This design was run with a modified .lib file in place of the original IHP SG13G2 PDK's. Gate delays, capacitances and power were changed (see the excerpt below), so these are not the results of the original IHP SG13G2. The PDK's .lef, .gds and wire RC files are unchanged.

==> config.mk <==
export PLATFORM = ihp-sg13g2
export DESIGN_NAME = switch_control
export DESIGN_NICKNAME = d
export VERILOG_FILES = /design/src/rtl/switch_control.sv
export SDC_FILE = /design/constraint.sdc
export NUM_CORES = 1
export LEC_CHECK = 0
export BUFFER_PORTS_ARGS = -buffer_cell sg13g2_buf_4
export CORE_MARGIN = 22
export CORE_UTILIZATION = 55
export CTS_CLUSTER_DIAMETER = 40
export DETAILED_ROUTE_END_ITERATION = 7
export GPL_TIMING_DRIVEN = 0
export LIB_FILES = /design/modified/sg13g2_stdcell_typ_1p20V_25C.lib
export MAX_ROUTING_LAYER = Metal4
export PLACE_DENSITY = 0.95
export SLEW_MARGIN = 5
export SYNTH_ARGS = -nofsm -noshare
export SYNTH_HDL_FRONTEND = slang
export SYNTH_SLANG_ARGS = --single-unit
==> constraint.sdc <==
create_clock -name clock -period 2.15 [get_ports clock]
set_input_delay 0.43 -clock clock [delete_from_list [all_inputs] [get_ports clock]]
set_output_delay 0.43 -clock clock [all_outputs]
set_load 0.01 [all_outputs]
==> src/rtl/switch_control.sv <==
// rtl/switch_control.sv - round-robin header arbitration, XY routing and output allocation for one router
module switch_control #(
  parameter int NPORT   = 5,
  parameter int ADDR_W  = 8,
  parameter int LOCAL_X = 1,
  parameter int LOCAL_Y = 1
) (
  input  logic                               clock,
  input  logic                               reset,
  input  logic [NPORT-1:0]                   i_h,
  input  logic [NPORT*ADDR_W-1:0]            i_header_addr,
  input  logic [NPORT-1:0]                   i_release,
  output logic [NPORT-1:0]                   o_ack_h,
  output logic [NPORT-1:0]                   o_out_busy,
  output logic [NPORT*$clog2(NPORT)-1:0]     o_mux_out,
  output logic [$clog2(NPORT)-1:0]           o_selected_in
);

  localparam int SEL_W  = $clog2(NPORT);
  localparam int HALF_W = ADDR_W / 2;

  localparam logic [SEL_W-1:0] P_EAST  = SEL_W'(0);
  localparam logic [SEL_W-1:0] P_WEST  = SEL_W'(1);
  localparam logic [SEL_W-1:0] P_NORTH = SEL_W'(2);
  localparam logic [SEL_W-1:0] P_SOUTH = SEL_W'(3);
  localparam logic [SEL_W-1:0] P_LOCAL = SEL_W'(4);

  typedef enum logic [1:0] {S_IDLE, S_ARB, S_ROUTE, S_GRANT} state_t;

  state_t             state;
  logic [SEL_W-1:0]   ptr;
  logic [SEL_W-1:0]   sel;
  logic [SEL_W-1:0]   dst;

  logic               arb_found;
  logic [SEL_W-1:0]   arb_idx;
  logic [ADDR_W-1:0]  route_addr;
  logic [HALF_W-1:0]  route_tx;
  logic [HALF_W-1:0]  route_ty;
  logic [SEL_W-1:0]   route_dst;

  assign o_selected_in = sel;

  // Rotated fixed-priority search: lowest requester above ptr wins, else lowest requester overall.
  always_comb begin
    arb_found = |i_h;
    arb_idx   = '0;
    for (int i = NPORT - 1; i >= 0; i--) begin
      if (i_h[i]) arb_idx = SEL_W'(i);
    end
    for (int i = NPORT - 1; i >= 0; i--) begin
      if (i_h[i] && (i > int'(ptr))) arb_idx = SEL_W'(i);
    end
  end

  // XY routing of the selected input's header: resolve X first, then Y, then deliver locally.
  always_comb begin
    route_addr = i_header_addr[int'(sel)*ADDR_W +: ADDR_W];
    route_tx   = route_addr[ADDR_W-1 -: HALF_W];
    route_ty   = route_addr[HALF_W-1:0];
    if (route_tx > HALF_W'(LOCAL_X))      route_dst = P_EAST;
    else if (route_tx < HALF_W'(LOCAL_X)) route_dst = P_WEST;
    else if (route_ty > HALF_W'(LOCAL_Y)) route_dst = P_NORTH;
    else if (route_ty < HALF_W'(LOCAL_Y)) route_dst = P_SOUTH;
    else                                  route_dst = P_LOCAL;
  end

  // Arbitration FSM plus output allocation; releases apply every cycle and a same-edge grant overrides them.
  always_ff @(posedge clock) begin
    if (!reset) begin
      state      <= S_IDLE;
      ptr        <= SEL_W'(NPORT - 1);
      sel        <= '0;
      dst        <= '0;
      o_ack_h    <= '0;
      o_out_busy <= '0;
      o_mux_out  <= '0;
    end else begin
      o_ack_h    <= '0;
      o_out_busy <= o_out_busy & ~i_release;
      case (state)
        S_IDLE: begin
          if (|i_h) state <= S_ARB;
        end
        S_ARB: begin
          if (arb_found) begin
            sel   <= arb_idx;
            ptr   <= arb_idx;
            state <= S_ROUTE;
          end else begin
            state <= S_IDLE;
          end
        end
        S_ROUTE: begin
          if (!i_h[sel]) begin
            state <= S_IDLE;
          end else if (!o_out_busy[route_dst]) begin
            dst   <= route_dst;
            state <= S_GRANT;
          end else begin
            state <= S_IDLE;
          end
        end
        S_GRANT: begin
          o_ack_h[sel]                          <= 1'b1;
          o_out_busy[dst]                       <= 1'b1;
          o_mux_out[int'(dst)*SEL_W +: SEL_W]   <= sel;
          state                                 <= S_IDLE;
        end
        default: state <= S_IDLE;
      endcase
    end
  end

endmodule

==> ihp-sg13g2_excerpts/config.mk <==
# Excerpt of ihp-sg13g2/config.mk
# A value set with ?= is a default, which the design's own settings replace.
export DONT_USE_CELLS += \
sg13g2_lgcp_1 \
sg13g2_sighold \
sg13g2_slgcp_1 \
sg13g2_dfrbp_2
export IO_PLACER_V ?= Metal2
export IO_PLACER_H ?= Metal3
export CORE_MARGIN ?= 17.5
export PLACE_DENSITY ?= 0.65
export MIN_ROUTING_LAYER    ?= Metal2
export MAX_ROUTING_LAYER    ?= Metal5
==> ihp-sg13g2_excerpts/tech.lef <==
# Excerpt of ihp-sg13g2/lef/sg13g2_tech.lef
LAYER Metal1
  TYPE ROUTING ;
  DIRECTION HORIZONTAL ;
  PITCH 0.42 ;
  WIDTH 0.16 ;
END Metal1
LAYER Metal2
  TYPE ROUTING ;
  DIRECTION VERTICAL ;
  PITCH 0.48 ;
  WIDTH 0.20 ;
END Metal2
LAYER Metal3
  TYPE ROUTING ;
  DIRECTION HORIZONTAL ;
  PITCH 0.42 ;
  WIDTH 0.20 ;
END Metal3
LAYER Metal4
  TYPE ROUTING ;
  DIRECTION VERTICAL ;
  PITCH 0.48 ;
  WIDTH 0.20 ;
END Metal4
LAYER Metal5
  TYPE ROUTING ;
  DIRECTION HORIZONTAL ;
  PITCH 0.42 ;
  WIDTH 0.20 ;
END Metal5
# Excerpt of ihp-sg13g2/lef/sg13g2_stdcell.lef
SITE CoreSite
  CLASS CORE ;
  SIZE 0.48 BY 3.78 ;
END CoreSite
==> ihp-sg13g2_excerpts/setRC.tcl <==
# Excerpt of ihp-sg13g2/setRC.tcl
# kohm/um and pF/um, for estimates until the routed wires are extracted.
set_layer_rc -layer Metal2 -resistance 2.53519E-03 -capacitance 1.69121E-04
set_layer_rc -layer Metal3 -resistance 1.54329E-03 -capacitance 1.82832E-04
set_layer_rc -layer Metal4 -resistance 6.31424E-04 -capacitance 1.66454E-04
set_layer_rc -layer Metal5 -resistance 6.84051E-04 -capacitance 8.57431E-05
set_wire_rc -signal -resistance 2.07259E-03 -capacitance 1.73072E-04
set_wire_rc -clock -resistance 2.48603E-03 -capacitance 1.44812E-04
==> ihp-sg13g2_excerpts/modified/cells.lib <==
/* modified .lib (not the original values) */
/* Excerpt of the modified library that the flow read. Cells: for some kinds of gate, the type with
   the most instances after synthesis (run 1). Some cells of the worst setup path after layout (run
   1) are included. Delay tables are given for some arcs of that path, cut to the rows and columns
   near its slews and loads. Of an arc's conditions, only those that set its delay on the path are
   kept. Further tables are examples, with their first few index points only. Everything else is
   left out. */
/* /design/modified/sg13g2_stdcell_typ_1p20V_25C.lib (modified) */
library (sg13g2_stdcell_typ_1p20V_25C) {
  delay_model : table_lookup;
  capacitive_load_unit (1,pf);
  leakage_power_unit : "1pW";
  time_unit : "1ns";
  voltage_unit : "1V";
  nom_voltage : 1.2;
  power_lut_template (POWER_7x7ds1) {
    variable_1 : input_transition_time;
    variable_2 : total_output_net_capacitance;
  }
  lu_table_template (TIMING_DELAY_7x7ds1) {
    variable_1 : input_net_transition;
    variable_2 : total_output_net_capacitance;
  }
  power_lut_template (passive_POWER_7x1ds1) {
    variable_1 : input_transition_time;
  }
  cell (sg13g2_a21oi_1) {
    area : 9.072;
    cell_leakage_power : 103.029;
    pin (Y) {
      direction : "output";
      function : "!((A1*A2)+B1)";
      max_capacitance : 0.3;
      timing () {
        related_pin : "B1";
        timing_sense : negative_unate;
        timing_type : combinational;
        when : "(A1 * !A2)";
        cell_rise (TIMING_DELAY_7x7ds1) {
          index_1 ("0.0186, 0.0966, 0.174");
          index_2 ("0.001, 0.0234, 0.039");
          values ( \
            "0.0336314, 0.13519, 0.20403", \
            "0.0543204, 0.16197, 0.230998", \
            "0.0669277, 0.187509, 0.257257" \
          );
        }
      }
      internal_power () {
        related_pin : "B1";
        rise_power (POWER_7x7ds1) {
          index_1 ("0.0186, 0.0966");
          index_2 ("0.001, 0.0234");
          values ( \
            "0.00280007, 0.00335874", \
            "0.00272585, 0.00304801" \
          );
        }
      }
    }
    pin (A1) {
      direction : "input";
      capacitance : 0.00253169;
      rise_capacitance : 0.00250817;
      fall_capacitance : 0.00255521;
    }
    pin (A2) {
      direction : "input";
      capacitance : 0.00256157;
      rise_capacitance : 0.00260049;
      fall_capacitance : 0.00252265;
    }
    pin (B1) {
      direction : "input";
      capacitance : 0.00241776;
      rise_capacitance : 0.00247699;
      fall_capacitance : 0.00235854;
    }
  }
  cell (sg13g2_and2_1) {
    area : 9.072;
    cell_leakage_power : 122.473;
    pin (X) {
      direction : "output";
      function : "(A*B)";
      max_capacitance : 0.3;
      timing () {
        related_pin : "A";
        timing_sense : positive_unate;
        timing_type : combinational;
        cell_rise (TIMING_DELAY_7x7ds1) {
          index_1 ("0.0186, 0.0966, 0.174");
          index_2 ("0.001, 0.0234, 0.039");
          values ( \
            "0.0437563, 0.0891541, 0.117998", \
            "0.0650016, 0.111042, 0.139836", \
            "0.0789433, 0.125529, 0.154472" \
          );
        }
      }
    }
    pin (A) {
      direction : "input";
      capacitance : 0.00244086;
      rise_capacitance : 0.0024426;
      fall_capacitance : 0.00243911;
    }
    pin (B) {
      direction : "input";
      capacitance : 0.00243468;
      rise_capacitance : 0.00248592;
      fall_capacitance : 0.00238343;
    }
  }
  cell (sg13g2_buf_1) {
    area : 7.2576;
    cell_leakage_power : 127.968;
    pin (X) {
      direction : "output";
      function : "A";
      max_capacitance : 0.3;
      timing () {
        related_pin : "A";
        timing_sense : positive_unate;
        timing_type : combinational;
        cell_rise (TIMING_DELAY_7x7ds1) {
          index_1 ("0.0186, 0.0966, 0.174");
          index_2 ("0.001, 0.0234, 0.039, 0.0648, 0.108");
          values ( \
            "0.0377727, 0.0876394, 0.120757, 0.175422, 0.266736", \
            "0.0630605, 0.113413, 0.146585, 0.201164, 0.292618", \
            "0.0788789, 0.129792, 0.162901, 0.217572, 0.308904" \
          );
        }
      }
    }
    pin (A) {
      direction : "input";
      capacitance : 0.00185598;
      rise_capacitance : 0.00188004;
      fall_capacitance : 0.00183192;
    }
  }
  cell (sg13g2_dfrbpq_1) {
    area : 48.9888;
    cell_leakage_power : 377.782;
    pin (Q) {
      direction : "output";
      function : "IQ";
      max_capacitance : 0.3;
      timing () {
        related_pin : "CLK";
        timing_sense : non_unate;
        timing_type : rising_edge;
        cell_rise (TIMING_DELAY_7x7ds1) {
          index_1 ("0.0186, 0.0966");
          index_2 ("0.001, 0.0234, 0.039");
          values ( \
            "0.0922241, 0.130718, 0.156274", \
            "0.114391, 0.153224, 0.178849" \
          );
        }
      }
    }
    pin (CLK) {
      direction : "input";
      capacitance : 0.00238192;
      rise_capacitance : 0.00255364;
      fall_capacitance : 0.00218159;
      internal_power () {
        rise_power (passive_POWER_7x1ds1) {
          index_1 ("0.0186, 0.0966, 0.174");
          values ( \
            "0.0159074, 0.0153511, 0.0153891" \
          );
        }
      }
    }
    pin (D) {
      direction : "input";
      capacitance : 0.00122087;
      rise_capacitance : 0.0012122;
      fall_capacitance : 0.00122956;
    }
    pin (RESET_B) {
      direction : "input";
      capacitance : 0.00437453;
      rise_capacitance : 0.00438307;
      fall_capacitance : 0.00436741;
    }
    ff (IQ,IQN) {
      clear : "RESET_B'";
      clocked_on : "CLK";
      next_state : "D";
    }
  }
  cell (sg13g2_inv_1) {
    area : 5.4432;
    cell_leakage_power : 44.7323;
    pin (Y) {
      direction : "output";
      function : "!(A)";
      max_capacitance : 0.3;
      timing () {
        related_pin : "A";
        timing_sense : negative_unate;
        timing_type : combinational;
        cell_rise (TIMING_DELAY_7x7ds1) {
          index_1 ("0.0186, 0.0966");
          index_2 ("0.001, 0.0234");
          values ( \
            "0.010488, 0.0432974", \
            "0.020315, 0.0649633" \
          );
        }
      }
    }
    pin (A) {
      direction : "input";
      capacitance : 0.0031542;
      rise_capacitance : 0.00321112;
      fall_capacitance : 0.00309728;
    }
  }
  cell (sg13g2_mux2_1) {
    area : 18.144;
    cell_leakage_power : 160.12;
    pin (X) {
      direction : "output";
      function : "(!S*A0)+(S*A1)";
      max_capacitance : 0.3;
      timing () {
        related_pin : "A0";
        timing_sense : positive_unate;
        timing_type : combinational;
        cell_rise (TIMING_DELAY_7x7ds1) {
          index_1 ("0.0186, 0.0966");
          index_2 ("0.001, 0.0234");
          values ( \
            "0.049768, 0.0942547", \
            "0.0721395, 0.116836" \
          );
        }
      }
    }
    pin (A0) {
      direction : "input";
      capacitance : 0.00280836;
      rise_capacitance : 0.00285124;
      fall_capacitance : 0.00276546;
    }
    pin (A1) {
      direction : "input";
      capacitance : 0.00291346;
      rise_capacitance : 0.00295617;
      fall_capacitance : 0.00287074;
    }
    pin (S) {
      direction : "input";
      capacitance : 0.00510081;
      rise_capacitance : 0.00514756;
      fall_capacitance : 0.00505407;
    }
  }
  cell (sg13g2_nand2_1) {
    area : 7.2576;
    cell_leakage_power : 77.1833;
    pin (Y) {
      direction : "output";
      function : "!(A*B)";
      max_capacitance : 0.3;
      timing () {
        related_pin : "A";
        timing_sense : negative_unate;
        timing_type : combinational;
        cell_rise (TIMING_DELAY_7x7ds1) {
          index_1 ("0.0186, 0.0966");
          index_2 ("0.001, 0.0234");
          values ( \
            "0.0209006, 0.0799115", \
            "0.0402092, 0.119152" \
          );
        }
      }
      internal_power () {
        related_pin : "B";
        rise_power (POWER_7x7ds1) {
          index_1 ("0.0186, 0.0966");
          index_2 ("0.001, 0.0234");
          values ( \
            "0.00341431, 0.00367255", \
            "0.00314729, 0.00343428" \
          );
        }
      }
    }
    pin (A) {
      direction : "input";
      capacitance : 0.00291479;
      rise_capacitance : 0.00295692;
      fall_capacitance : 0.00287266;
    }
    pin (B) {
      direction : "input";
      capacitance : 0.0030079;
      rise_capacitance : 0.00312699;
      fall_capacitance : 0.0028888;
    }
  }
  cell (sg13g2_nor2_1) {
    area : 7.2576;
    cell_leakage_power : 63.8511;
    pin (Y) {
      direction : "output";
      function : "!(A+B)";
      max_capacitance : 0.3;
      timing () {
        related_pin : "A";
        timing_sense : negative_unate;
        timing_type : combinational;
        cell_rise (TIMING_DELAY_7x7ds1) {
          index_1 ("0.0186, 0.0966, 0.174");
          index_2 ("0.001, 0.0234, 0.039");
          values ( \
            "0.0218129, 0.0899168, 0.136602", \
            "0.0341175, 0.106101, 0.152943", \
            "0.0408034, 0.120222, 0.167662" \
          );
        }
      }
    }
    pin (A) {
      direction : "input";
      capacitance : 0.00246295;
      rise_capacitance : 0.00243987;
      fall_capacitance : 0.00248604;
    }
    pin (B) {
      direction : "input";
      capacitance : 0.00236444;
      rise_capacitance : 0.00242414;
      fall_capacitance : 0.00230473;
    }
  }
  cell (sg13g2_o21ai_1) {
    area : 9.072;
    cell_leakage_power : 100.046;
    pin (Y) {
      direction : "output";
      function : "!((A1+A2)*B1)";
      max_capacitance : 0.3;
      timing () {
        related_pin : "A2";
        timing_sense : negative_unate;
        timing_type : combinational;
        cell_fall (TIMING_DELAY_7x7ds1) {
          index_1 ("0.0186, 0.0966, 0.174");
          index_2 ("0.001, 0.0234");
          values ( \
            "0.0287054, 0.0975813", \
            "0.0456729, 0.123181", \
            "0.054948, 0.144286" \
          );
        }
      }
    }
    pin (A1) {
      direction : "input";
      capacitance : 0.00296696;
      rise_capacitance : 0.00304848;
      fall_capacitance : 0.00288545;
    }
    pin (A2) {
      direction : "input";
      capacitance : 0.00293973;
      rise_capacitance : 0.00310424;
      fall_capacitance : 0.00277522;
    }
    pin (B1) {
      direction : "input";
      capacitance : 0.00282447;
      rise_capacitance : 0.00290367;
      fall_capacitance : 0.00274528;
    }
  }
  cell (sg13g2_or4_1) {
    area : 14.5152;
    cell_leakage_power : 109.216;
    pin (X) {
      direction : "output";
      function : "(A+B+C+D)";
      max_capacitance : 0.3;
      timing () {
        related_pin : "A";
        timing_sense : positive_unate;
        timing_type : combinational;
        cell_rise (TIMING_DELAY_7x7ds1) {
          index_1 ("0.0186, 0.0966");
          index_2 ("0.001, 0.0234, 0.039");
          values ( \
            "0.0601195, 0.1221, 0.161425", \
            "0.0984607, 0.160305, 0.199643" \
          );
        }
      }
    }
    pin (A) {
      direction : "input";
      capacitance : 0.0024067;
      rise_capacitance : 0.00241895;
      fall_capacitance : 0.00239445;
    }
    pin (B) {
      direction : "input";
      capacitance : 0.00232235;
      rise_capacitance : 0.00235499;
      fall_capacitance : 0.00228972;
    }
    pin (C) {
      direction : "input";
      capacitance : 0.00229188;
      rise_capacitance : 0.00233929;
      fall_capacitance : 0.00224448;
    }
    pin (D) {
      direction : "input";
      capacitance : 0.00221553;
      rise_capacitance : 0.00231251;
      fall_capacitance : 0.00211855;
    }
  }
  cell (sg13g2_tiehi) {
    area : 7.2576;
    cell_leakage_power : 74.9053;
    pin (L_HI) {
      direction : "output";
      function : "1";
    }
  }
}
Results with the modified .lib:
Yosys cells after proc, flatten, opt, wreduce, memory -nomap -nowiden
Cells that the tools add are included.
{ "classes": {"addsub": 1, "n_mul": 1, "magnitude_cmp": 13, "eq_ne": 4, "n_shift": 3, "mux": 28, "bitwise": 4, "reduce_logical": 11} }
{ "op_table": {"columns": ["op", "count"], "rows": [
  ["$shiftx 40x7->8", 1],
  ["$mux 3", 13],
  ["$neg 5->33", 1],
  ["$shift 3x33->15 const A", 1],
  ["$shiftx 3x33->15", 1],
  ["$bwmux 15", 1],
  ["$lt 3x4->1 const B", 3],
  ["$gt 4x1->1 const B", 2],
  ["$lt 4x1->1 const B", 2],
  ["$mux 2", 4],
  ["$pmux 2 s4", 1],
  ["$bmux 1 s3", 2],
  ["$demux 1 s3", 2],
  ["$ge 3x1->1 const B", 2],
  ["$gt 2x3->1 const A", 2],
  ["$logic_and 1x1->1", 6],
  ["$and 5x5->5", 1],
  ["$mul 3x2->5 const B", 1],
  ["$mux 5", 1],
  ["$not 5->5", 1],
  ["$or 5x5->5", 1],
  ["$reduce_or 5->1", 1],
  ["$eq 2x2->1 const B", 2],
  ["$mux 1", 4],
  ["other kinds (8)", 9]
]} }
{ "word_totals": {"register_bits": 36, "inputBits": 52, "output_inout_bits": 28, "wordCells": 72} }

Depth between registers and ports, before layout
Gate-level depths: netlist (run 1).
{ "logic_depth": {"ltp_word": 11, "ltp_mapped": 8} }

Least setup slack after synthesis (run 1)
Ideal clock, no wire load.
{ "synth_timing": {"kind": "input to register", "startpoint": "in i_header_addr[19]", "endpoint": "reg dst[1]", "setup_ns": 0.077, "arrival_time_ns": 1.055, "required_time_ns": 2.073, "slack_ns": 1.018, "stages": 6, "path_buffers": 0, "path_cell_list": "nor2b_1 > a221oi_1 > or4_2 > a221oi_1 > o21ai_1 > a221oi_1"} }
{ "synth_between": {"elab_chain_len": 10, "elab_cells_between_ends": 11, "classes_between": "order compare: 2; shift: 1; mux: 6; bitwise: 1; reduce/logical: 1"} }
{ "synth_rtl": {"columns": ["item", "line", "source"], "rows": [
  ["start: declaration", "11", "input logic [NPORT*ADDR_W-1:0] i_header_addr,"],
  ["$shiftx 40x7->8 *", "58", "route_addr = i_header_addr[int'(sel)*ADDR_W +: ADDR_W];"],
  ["$lt 4x1->1", "64", "else if (route_ty < HALF_W'(LOCAL_Y)) route_dst = P_SOUTH;"],
  ["$mux 3", "64", null],
  ["$mux 3 *", "63", "else if (route_ty > HALF_W'(LOCAL_Y)) route_dst = P_NORTH;"],
  ["$mux 3 *", "62", "else if (route_tx < HALF_W'(LOCAL_X)) route_dst = P_WEST;"],
  ["$mux 3 *", "61", "if (route_tx > HALF_W'(LOCAL_X)) route_dst = P_EAST;"],
  ["$bmux 1 s3", "97", "end else if (!o_out_busy[route_dst]) begin"],
  ["$mux 1 (not written as such)", "97", null],
  ["$not 1->1 (no source line)", null, null],
  ["$reduce_and 3->1 (no source line)", null, null],
  ["end signal: assignment", "98", "dst <= route_dst;"],
  ["end: declaration", "33", "logic [SEL_W-1:0] dst;"]
]} }
Every way passes the cells marked *; elsewhere a longest branch is shown, timed or not. The select of a mux whose other input is x is not followed.
A chain may end at the register's enable or synchronous reset.

Worst setup path in the final report (run 1)
{ "layout_timing": {"startpoint": "reg sel[2], in the netlist o_selected_in[2]", "endpoint": "reg dst[1]"} }
{ "layout_between": {"elab_chain_len": 10, "elab_cells_between_ends": 15, "classes_between": "order compare: 4; shift: 1; mux: 8; bitwise: 1; reduce/logical: 1"} }
{ "layout_rtl": {"columns": ["item", "line", "source"], "rows": [
  ["start: declaration", "32", "logic [SEL_W-1:0] sel;"],
  ["start signal: assignment", "87", "sel <= arb_idx;"],
  ["$shiftx 40x7->8", "58", null],
  ["$lt 4x1->1", "64", null],
  ["$mux 3", "64", null],
  ["$mux 3", "63", null],
  ["$mux 3", "62", null],
  ["$mux 3", "61", null],
  ["$bmux 1 s3", "97", null],
  ["$mux 1 (not written as such)", "97", null],
  ["$not 1->1 (no source line)", null, null],
  ["$reduce_and 3->1 (no source line)", null, null]
]} }
Parallel ways exist; a longest one is shown, timed or not. The select of a mux whose other input is x is not followed.

Use of the excerpt's cells after synthesis (run 1)
{ "synth_cells_by_type": {"columns": ["cell_type", "count", "area_um2"], "rows": [
  ["dfrbpq_1", 34, 1665.6],
  ["a21oi_1", 30, 272.2],
  ["nand2_1", 28, 203.2],
  ["nor2_1", 25, 181.4],
  ["inv_1", 16, 87.1],
  ["o21ai_1", 12, 108.9],
  ["buf_1", 10, 72.6],
  ["and2_1", 6, 54.4],
  ["mux2_1", 2, 36.3],
  ["or4_1", 2, 29.0],
  ["tiehi", 1, 7.3],
  ["types not in the excerpt (19)", 87, 985.0],
  ["all cells", 253, 3703.0]
]} }

Cell delays on the worst setup path of the routed design (run 1)
With extracted wires. A load is pins plus wire; the timer also models wire resistance, so a delay can differ from the table's value at that load.
{ "layout_launch": {"kind": "register to register", "launch_clock_arrival_ns": 0.1562} }
{ "layout_arcs": {"columns": ["cell_type", "pins", "edge_in_out", "input_wire_delay_ns", "in_slew_ns", "output_load_pF", "cell_delay_ns", "t_out_ns"], "rows": [
  ["dfrbpq_1", "CLK to Q", "rise to rise", 0.0000, 0.0292, 0.0122, 0.1144, 0.2706],
  ["buf_8", "A to X", "rise to rise", 0.0001, 0.0344, 0.0138, 0.0521, 0.3228],
  ["buf_1", "A to X", "rise to rise", 0.0001, 0.0160, 0.0331, 0.1071, 0.4300],
  ["buf_1", "A to X", "rise to rise", 0.0002, 0.1065, 0.0224, 0.1128, 0.5429],
  ["buf_1", "A to X", "rise to rise", 0.0003, 0.0752, 0.0447, 0.1512, 0.6944],
  ["a21oi_1", "B1 to Y", "rise to fall", 0.0003, 0.1420, 0.0119, 0.0718, 0.7665],
  ["a22oi_1", "B2 to Y", "fall to rise", 0.0001, 0.0648, 0.0282, 0.1746, 0.9412],
  ["a21oi_1", "A2 to Y", "rise to fall", 0.0004, 0.2033, 0.0041, 0.0861, 1.0277],
  ["a21oi_1", "B1 to Y", "fall to rise", 0.0000, 0.0494, 0.0082, 0.0752, 1.1030],
  ["o21ai_1", "A2 to Y", "rise to fall", 0.0001, 0.0720, 0.0081, 0.0641, 1.1671],
  ["a221oi_1", "B1 to Y", "fall to rise", 0.0000, 0.0572, 0.0025, 0.0928, 1.2599]
]} }
{ "layout_path_end": {"arrival_time_ns": 1.2600, "required_time_ns": 2.2286, "slack_ns": 0.9687} }

Results with the modified .lib:
==> results.yml, run 1 <==
clock_network:
  clk_latency_ps: 160
  clk_pin_slew_worst_paths_ps: 30
  cts.sinks: 34
  cts_resized: 0
  cts_setup_buffers: 0
  root_buffer: "buf_4"
  ctsHoldBuffers: 0
  htreeDepth: 3
  tritoncts: "built"
  cts_buffer_depth: 2
  cts_made_buffers: 9
sta:
  hold_viol: 0
  final.setup_skew_ps: 3.51
  final_max_slew_viol_count: 0
  setup_slack_ps: 969
  finalCritPeriodShare: 0.549
  timing.slew.headroom: 0.881
  setup_viol: 0
  rsz0062_at_grt: "no"
  fin_crit_ps: 1180
  fmax_ghz: 0.847
  fanout_violations: 0
  setup-tns-final_ps: 0
  tightest_slew_ps: 299
placement:
  io_buffers: 78
  place_hpwl_mm: 7.97
  place_congestion: 0.627
  placed_cells: 374
  place_ws_ps: 870
route:
  drt-wirelength-per-cell_um: 24.4
  drt-initial-drc-count: 140
  wirelength_mm: 9.51
  vias_per_cell: 5.63
  top_layer: "Metal4"
  vias: 2192
  routed-wl-metal4_um: 422
  dr.pass1.iters: 4
  metal2_length_mm: 5.50
  drc: 0
  antenna_left: 0
  dr_wl_metal3_mm: 3.58
die:
  core_um2: 6480
  rows: 21
  dieArea_um2: 15900
  die_h_um: 126
  start_util: 0.572
  ios: 80
  tap_cells: 0
  die_w_um: 126
grt:
  grt_pass1_wl_mm: 14.9
  grt_start_max_net_pins: 9
  grt.overflow.total: 0
  grt_pass1_vias: 2137
  grt_use_total: 0.120
  antenna_found_initial: 0
finish:
  drive_above_1_share: 0.257
  n_fill_cell: 269
  fin_util: 0.823
  final_cells: 389
  multi_input_area_um2: 1790
  nets: 437
  area_growth_pct: 44.0
  regArea_um2: 1670
  n_antenna_cell: 0
synthesis:
  ys_top_cells_by_count: "34 x dfrbpq_1, 30 x a21oi_1, 28 x nand2_1"
  yosysTopAreaCell: "dfrbpq_1"
  syn_area_um2: 3700
  ys_types: 30
  yosys.cell_count.top_type: "dfrbpq_1"
  ys_top_cells_by_area: "dfrbpq_1 45%, a21oi_1 7.3%, nand2_1 5.5%"
  ys_ff_latch: 34
  ys_seq_area_frac: 0.450
  avgSynthCellArea_um2: 14.6
  synth_top_cell_area_share: 0.450
  synth_ff_type: "dfrbpq_1"
  ys_warn_count: 1
  syn_inst: 253
setup_path:
  critPathRequiredTime_ps: 2230
  arrival_ps: 1260
  path_buf_inv: 4
  crit_path_end_kind: "flop"
  crit_family: "compound AO/OA/AOI/OAI gates"
  criticalPathCategory: "flop to flop"
  crit_path_top_delay_cell: "a22oi_1"
  cp-start-kind: "flop"
  cp_cell_sequence: "buf_8 > buf_1 > buf_1 > buf_1 > a21oi_1 > a22oi_1 > a21oi_1 > a21oi_1 > o21ai_1 > a221oi_1"
  worstPathMaxFanout: 8
  critical_path.max_stage_delay_ps: 170
power:
  power_density_nw_per_um2: 350
  p_leak_nw: 122
  peakVddDrop_mv: 1.87
worst_hold_path:
  hp-class: "flop to flop"
run:
  maxCapViolations: 0
outcome:
  status: "complete, no violations"
[worst min-delay path, stage by stage (launching register included)]
cell and delay (ps):
dfrbpq_1 110, a21oi_1 50, nor2_1 10
[power by group]
part           internal [W]  switching [W]
registers           0.00126      0.0000103
logic              0.000141       0.000126
clock network      0.000192       0.000135
[routing by layer]
layer / vias to the layer above / global-route usage
Metal1: 1142 / -
Metal2: 966 / 0.243
Metal3: 84 / 0.117
Metal4: 0 / 0.00149
Metal5: - / -
[final cells by class]
cell class / instances / share of cell area
buffer: 15 / 0.0286
inverter: 16 / 0.0163
clock buffer: 15 / 0.0347
sequential: 34 / 0.312
timing repair buffer: 88 / 0.226
multi-input combinational: 187 / 0.336
tie: 34 / 0.0463
[path summary, 6_finish.rpt]
path,startpoint,end,slack (ps),cells after the start
worst min register to register,o_out_busy[3],o_out_busy[3],190,2
worst min-delay path,o_out_busy[3],o_out_busy[3],190,2
worst max register to register,o_selected_in[2],dst[1],970,10
worst max-delay path,o_selected_in[2],dst[1],970,10
[placed cells by master (no fill, tap or decap), drive strengths merged]
master	synthesis	routed
nor2b	9	9
and2	6	6
or2	2	2
tiehi	1	34
nand2b	19	19
mux4	1	1
nand4	2	2
a221oi	9	9
nor3	9	9
mux2	2	2
nand3b	4	4
or3	1	1
inv	16	16
and3	3	3
nor2	25	25
a21oi	30	30
o21ai	12	12
a21o	3	3
buf	15	118
nand3	3	3
dfrbpq	34	34
nand2	28	28
or4	3	3
nor4	11	11
a22oi	5	5
[cells by family after synthesis]
logic type | count (synthesis) | share of synthesized area
flip-flops | 34 | 0.450
buffers and inverters | 31 | 0.0647
other | 1 | 0.00196
AND/OR/NAND/NOR | 125 | 0.300
AO/OA/AOI/OAI | 59 | 0.163
multiplexers | 3 | 0.0201
[state kept, by name (all words and copies together) (netlist names)]
signal	count
dst	3
o_ack_h	5
o_out_busy	5
ptr	3
state	2
o_selected_in	1
o_mux_out	15
[per-stage QoR]
stage | power, W | area [µm²] | hold WS (ps)
floorplan | 0.00144 | 3940 | 176
global placement | 0.00153 | 5070 | 183
detailed placement | 0.00154 | 5150 | 187
CTS | 0.00187 | 5330 | 192
global route | 0.00193 | 5330 | 203
finish | 0.00187 | 5330 | 191
No activity file was read; power rests on OpenSTA's default activity.
==> inputs of run 2 (changes only) <==
Settings changed: CORE_UTILIZATION 55 to 46, PLACE_DENSITY 0.95 to 0.86.
Clock period 2.15 ns to 0.95 ns, I/O delays scaled along.
Results with the modified .lib:
==> results.yml, run 2 (same netlist as run 1, synthesis figures left out) <==
outcome:
  status: "complete, but fails checks"
  violations: "setup timing"
setup_path:
  crit-reg2reg-capture: "dst[0]"
  cp-start-kind: "flop"
  worstPathMaxFanout: 8
  rr_worst_depth: 10
  r2r-start: "o_selected_in[2]"
  criticalPathCategory: "flop to flop"
  cp_cell_sequence: "buf_16 > or2_1 > a221oi_1 > buf_1 > nor3_2 > buf_1 > mux2_1 > or2_1 > a221oi_1 > o21ai_1"
  critPathRequiredTime_ps: 1040
  r2r_slack_ps: -80
  crit_path_top_delay_cell: "a221oi_1"
  crit_path_end_kind: "flop"
  critical_path.max_stage_delay_ps: 140
  arrival_ps: 1120
clock_network:
  clk_latency_ps: 160
  cts_buffer_depth: 2
  cts_made_buffers: 9
  htreeDepth: 3
  root_buffer: "buf_4"
  cts.sinks: 34
  clk_pin_slew_worst_paths_ps: 40
  ctsHoldBuffers: 0
  tritoncts: "built"
sta:
  fanout_violations: 0
  setup_viol: 5
  fin_crit_ps: 1030
  final.setup_skew_ps: 8.36
  setup_slack_ps: -81.7
  finalCritPeriodShare: 1.09
  timing.slew.headroom: 0.883
  tightest_slew_ps: 293
  setup-tns-final_ps: -316
  fmax_ghz: 0.969
  final_max_slew_viol_count: 0
  rsz0062_at_grt: "yes"
  hold_viol: 0
worst_hold_path:
  hold-path-endpoint: "o_mux_out[13]"
  hp-class: "primary input to flop"
  min_from: "reset"
  holdPathStages: 2
die:
  core_um2: 7760
  tap_cells: 0
  rows: 23
  start_util: 0.477
  die_w_um: 134
  ios: 80
  die_h_um: 134
  dieArea_um2: 17900
route:
  drt-initial-drc-count: 277
  drt-wirelength-per-cell_um: 26.7
  vias: 2457
  dr.pass1.iters: 4
  antenna_left: 0
  drc: 0
  vias_per_cell: 5.99
  wirelength_mm: 11.0
power:
  p_leak_nw: 204
  peakVddDrop_mv: 6.92
  power_density_nw_per_um2: 773
finish:
  n_fill_cell: 332
  layout_commonest_cell: "buf_4"
  reg.largest.list: "o_mux_out: 15 flops, o_ack_h: 5 flops, o_out_busy: 5 flops"
  regArea_um2: 1670
  n_antenna_cell: 0
  fin_util: 0.737
  multi_input_area_um2: 1880
  fin_area_um2: 5720
  area_growth_pct: 54.4
  drive_above_1_share: 0.310
  nets: 458
  final_cell_mix: "89 x buf_4, 34 x tiehi, 31 x buf_1, 31 x dfrbpq_1, 27 x nand2_1"
  top_register: "o_mux_out"
  largest_reg_flops: 15
placement:
  dpl-instance-area_um2: 5150
  io_buffers: 78
  place_congestion: 0.609
  place_hpwl_mm: 8.21
grt:
  grt.overflow.total: 0
  use_metal3: 0.0980
  grt_util_metal2: 0.245
  grt_use_total: 0.115
  grt_busiest_layer: "Metal2"
  grt_pass1_wl_mm: 15.9
  grt_pass1_vias: 2306
  grt_start_max_net_pins: 9
  gr-usage-metal4: 0.00799
  antenna_found_initial: 0
run:
  maxCapViolations: 0
## run 2: cell types whose count changed in the layout (fill, tap and decap cells not counted), moves of 4 or more
cell | previous run | this run
a21oi_2 | 0 | 5
a21oi_1 | 30 | 25
buf_2 | 8 | 12
buf_1 | 20 | 31
## run 2: how the worst max path moves through the flow
stage	slack, ps	from	endpoint
floorplan	60	i_header_addr[19]	dst[1]
global placement	-80	i_header_addr[19]	dst[1]
detailed placement	-200	ptr[0]	dst[1]
CTS	-20	ptr[1]	state[1]
global route	-140	o_selected_in[2]	dst[0]
finish	-80	o_selected_in[2]	dst[0]
## run 2: metrics by stage
stage	hold WS (ps)	total power [W]	cells	worst slack, ps
3_3_place_gp	185	0.00346	364	-83.8
5_1_grt	133	0.00455	410	-141
4_1_cts	137	0.00433	401	-24.0
6_report	140	0.00442	410	-81.7
3_5_place_dp	188	0.00349	374	-202
2_1_floorplan	176	0.00326	286	57.7
## run 2: cell type report
cell class	count	area share
Tie cell	34	0.0432
Timing Repair Buffer	110	0.264
Clock buffer	15	0.0324
Sequential cell	34	0.292
Multi-Input combinational cell	187	0.328
Inverter	16	0.0152
Buffer	14	0.0241
## run 2: power breakdown
| group | total (W) | switching (W) | internal [W] |
|---|---|---|---|
| Clock | 0.000748 | 0.000313 | 0.000435 |
| Sequential | 0.00289 | 0.0000274 | 0.00286 |
| Combinational | 0.000784 | 0.000354 | 0.000430 |
| Total | 0.00442 | 0.000695 | 0.00372 |
## run 2: timing repair
item,CTS,global route
pin swaps,18,16
setup endpoints to repair,7,7
gates resized for setup,30,10
setup buffers,13,9
## run 2: routing by layer
layer | wire, µm | vias to the layer above
Metal1 | - | 1184
Metal2 | 6210 | 1101
Metal3 | 3760 | 172
Metal4 | 986 | 0
Metal5 | 0 | -
## run 2: worst max-delay path: cells and delay by family, from the launching register on
kind	cells	cell delay (ps)
AO/OA/AOI/OAI	3	300
buffers and inverters	3	220
flip-flops	1	130
AND/OR/NAND/NOR	3	230
multiplexers	1	90
==> inputs of run 3 (changes only) <==
Settings changed: ABC_AREA set to 1, CORE_UTILIZATION 46 to 47, PLACE_DENSITY 0.86 to 0.87.
Results with the modified .lib:
==> results.yml, run 3 <==
outcome:
  status: "complete, no violations"
finish:
  nets: 455
  layout_commonest_cell: "buf_4"
  area_growth_pct: 43.3
  fin_area_um2: 5370
  reg.largest.list: "o_mux_out: 15 flops, o_ack_h: 5 flops, o_out_busy: 5 flops"
  drive_above_1_share: 0.332
  top_register: "o_mux_out"
  largest_reg_flops: 15
  final_cell_mix: "88 x buf_4, 77 x nor2_1, 45 x nor3_1, 41 x inv_1"
  n_antenna_cell: 0
clock_network:
  cts_setup_buffers: 0
  ctsHoldBuffers: 0
  cts_resized: 0
  clk_pin_slew_worst_paths_ps: 30
  tritoncts: "built"
  cts.sinks: 34
  cts_buffer_depth: 2
  root_buffer: "buf_4"
  cts_made_buffers: 9
  htreeDepth: 3
  clk_latency_ps: 150
setup_path:
  criticalPathCategory: "flop to flop"
  critical_path.max_stage_delay_ps: 140
  crit_path_end_kind: "flop"
  crit_path_top_delay_cell: "dfrbpq_1"
  critPathRequiredTime_ps: 1040
  worstPathMaxFanout: 8
  crit_family: "simple AND/OR/NAND/NOR gates"
  path_buf_inv: 4
  cp_cell_sequence: "buf_16 > buf_2 > nor3_2 > inv_2 > nor2b_1 > nor2_1 > nor2b_2 > inv_1 > nor2_1 > nor2_1 > nor2_1 > nor3_1 > nor3_2 > nor2_2 > nor2_1 > nor3_2"
  cp_common_cell: "nor2_1"
  cp-start-kind: "flop"
  arrival_ps: 940
route:
  drt-initial-drc-count: 77
  vias: 2028
  metal2_length_mm: 5.52
  vias_per_cell: 4.98
  wirelength_mm: 8.80
  dr_wl_metal3_mm: 3.08
  drc: 0
  routed-wl-metal4_um: 190
  antenna_left: 0
  dr.pass1.iters: 5
  drt-wirelength-per-cell_um: 21.6
die:
  rows: 23
  tap_cells: 0
  start_util: 0.485
  dieArea_um2: 17800
  core_um2: 7720
  die_w_um: 133
  die_h_um: 133
  ios: 80
worst_hold_path:
  hp-class: "flop to flop"
power:
  peakVddDrop_mv: 6.50
  power_density_nw_per_um2: 794
  p_leak_nw: 210
synthesis:
  ys_top_cells_by_count: "77 x nor2_1, 45 x nor3_1, 41 x inv_1"
  syn_inst: 274
  yosysTopAreaCell: "dfrbpq_1"
  ys_warn_count: 1
  ys_top_cells_by_area: "dfrbpq_1 44%, nor2_1 15%, nor3_1 11%"
  ys_types: 21
  yosys.cell_count.top_type: "nor2_1"
  ys_seq_area_frac: 0.445
  avgSynthCellArea_um2: 13.7
  ys_ff_latch: 34
  synth_ff_type: "dfrbpq_1"
  synth_top_cell_area_share: 0.445
  syn_area_um2: 3740
placement:
  dpl-instance-area_um2: 5170
  io_buffers: 79
  place_congestion: 0.591
  place_hpwl_mm: 7.63
sta:
  tightest_slew_ps: 144
  fin_crit_ps: 852
  finalCritPeriodShare: 0.897
  rsz0062_at_grt: "no"
  hold_viol: 0
  fanout_violations: 0
  final.setup_skew_ps: 3.46
  timing.slew.headroom: 0.943
  final_max_slew_viol_count: 0
  setup-tns-final_ps: 0
  fmax_ghz: 1.17
  setup_viol: 0
grt:
  grt_pass1_vias: 2055
  grt_pass1_wl_mm: 13.9
  grt.overflow.total: 0
  grt_use_total: 0.0991
  grt_start_max_net_pins: 9
  antenna_found_initial: 0
run:
  maxCapViolations: 0
==> run 3: path summary, 6_finish.rpt <==
path / start / end / slack (ps) / cells past startpoint
worst max-delay path: ptr[1] / dst[1] / 100 / 16
worst min-delay path: o_mux_out[6] / o_mux_out[6] / 160 / 2
worst max register to register: ptr[1] / dst[1] / 100 / 16
worst min register to register: o_mux_out[6] / o_mux_out[6] / 160 / 2
==> run 3: worst register-to-register path, stage delays in order, from the launching register on <==
cell	delay, ps
dfrbpq_1	140
buf_16	70
buf_2	100
nor3_2	30
inv_2	30
nor2b_1	20
nor2_1	30
nor2b_2	60
inv_1	20
nor2_1	30
nor2_1	10
nor2_1	60
nor3_1	30
nor3_2	80
nor2_2	30
nor2_1	40
nor3_2	20
==> run 3: cell families after synthesis <==
kind of cell,Yosys count,share of synthesized area
AOI/OAI and AO/OA,18,0.0465
DFF,34,0.445
and+or+nand+nor,162,0.387
other,1,0.00194
buffers and inverters,59,0.120
==> run 3: per-stage QoR <==
stage / hold slack, ps / setup WS (ps) / instances / power [W] / utilization
floorplan: 163 / 306 / 307 / 0.00331 / -
global placement: 156 / 195 / 386 / 0.00350 / 0.665
detailed placement: 157 / 50.6 / 392 / 0.00354 / 0.670
CTS: 162 / 45.8 / 407 / 0.00428 / 0.694
global route: 167 / 11.7 / 407 / 0.00440 / 0.695
finish: 160 / 98.2 / 407 / 0.00426 / 0.695
==> run 3: cell type report <==
| cell class | instances | area (µm²) |
|---|---|---|
| Sequential cell | 34 | 1670 |
| Tie cell | 34 | 247 |
| Multi-Input combinational cell | 180 | 1620 |
| Inverter | 51 | 299 |
| Timing Repair Buffer | 85 | 1200 |
| Buffer | 8 | 151 |
| Fill cell | 408 | 2360 |
| Clock buffer | 15 | 185 |
==> run 3: report_power, final <==
group | switching, W | total, W | internal, W
clock | 0.000308 | 0.000742 | 0.000434
sequential | 0.0000256 | 0.00290 | 0.00288
combinational | 0.000283 | 0.000615 | 0.000332
==> run 3: per-layer routing <==
metal | up-vias | part of all wire | global-route usage
Metal5 | - | 0 | -
Metal4 | 0 | 0.022 | 0.000792
Metal3 | 37 | 0.35 | 0.0875
Metal2 | 878 | 0.63 | 0.213
Metal1 | 1113 | - | -
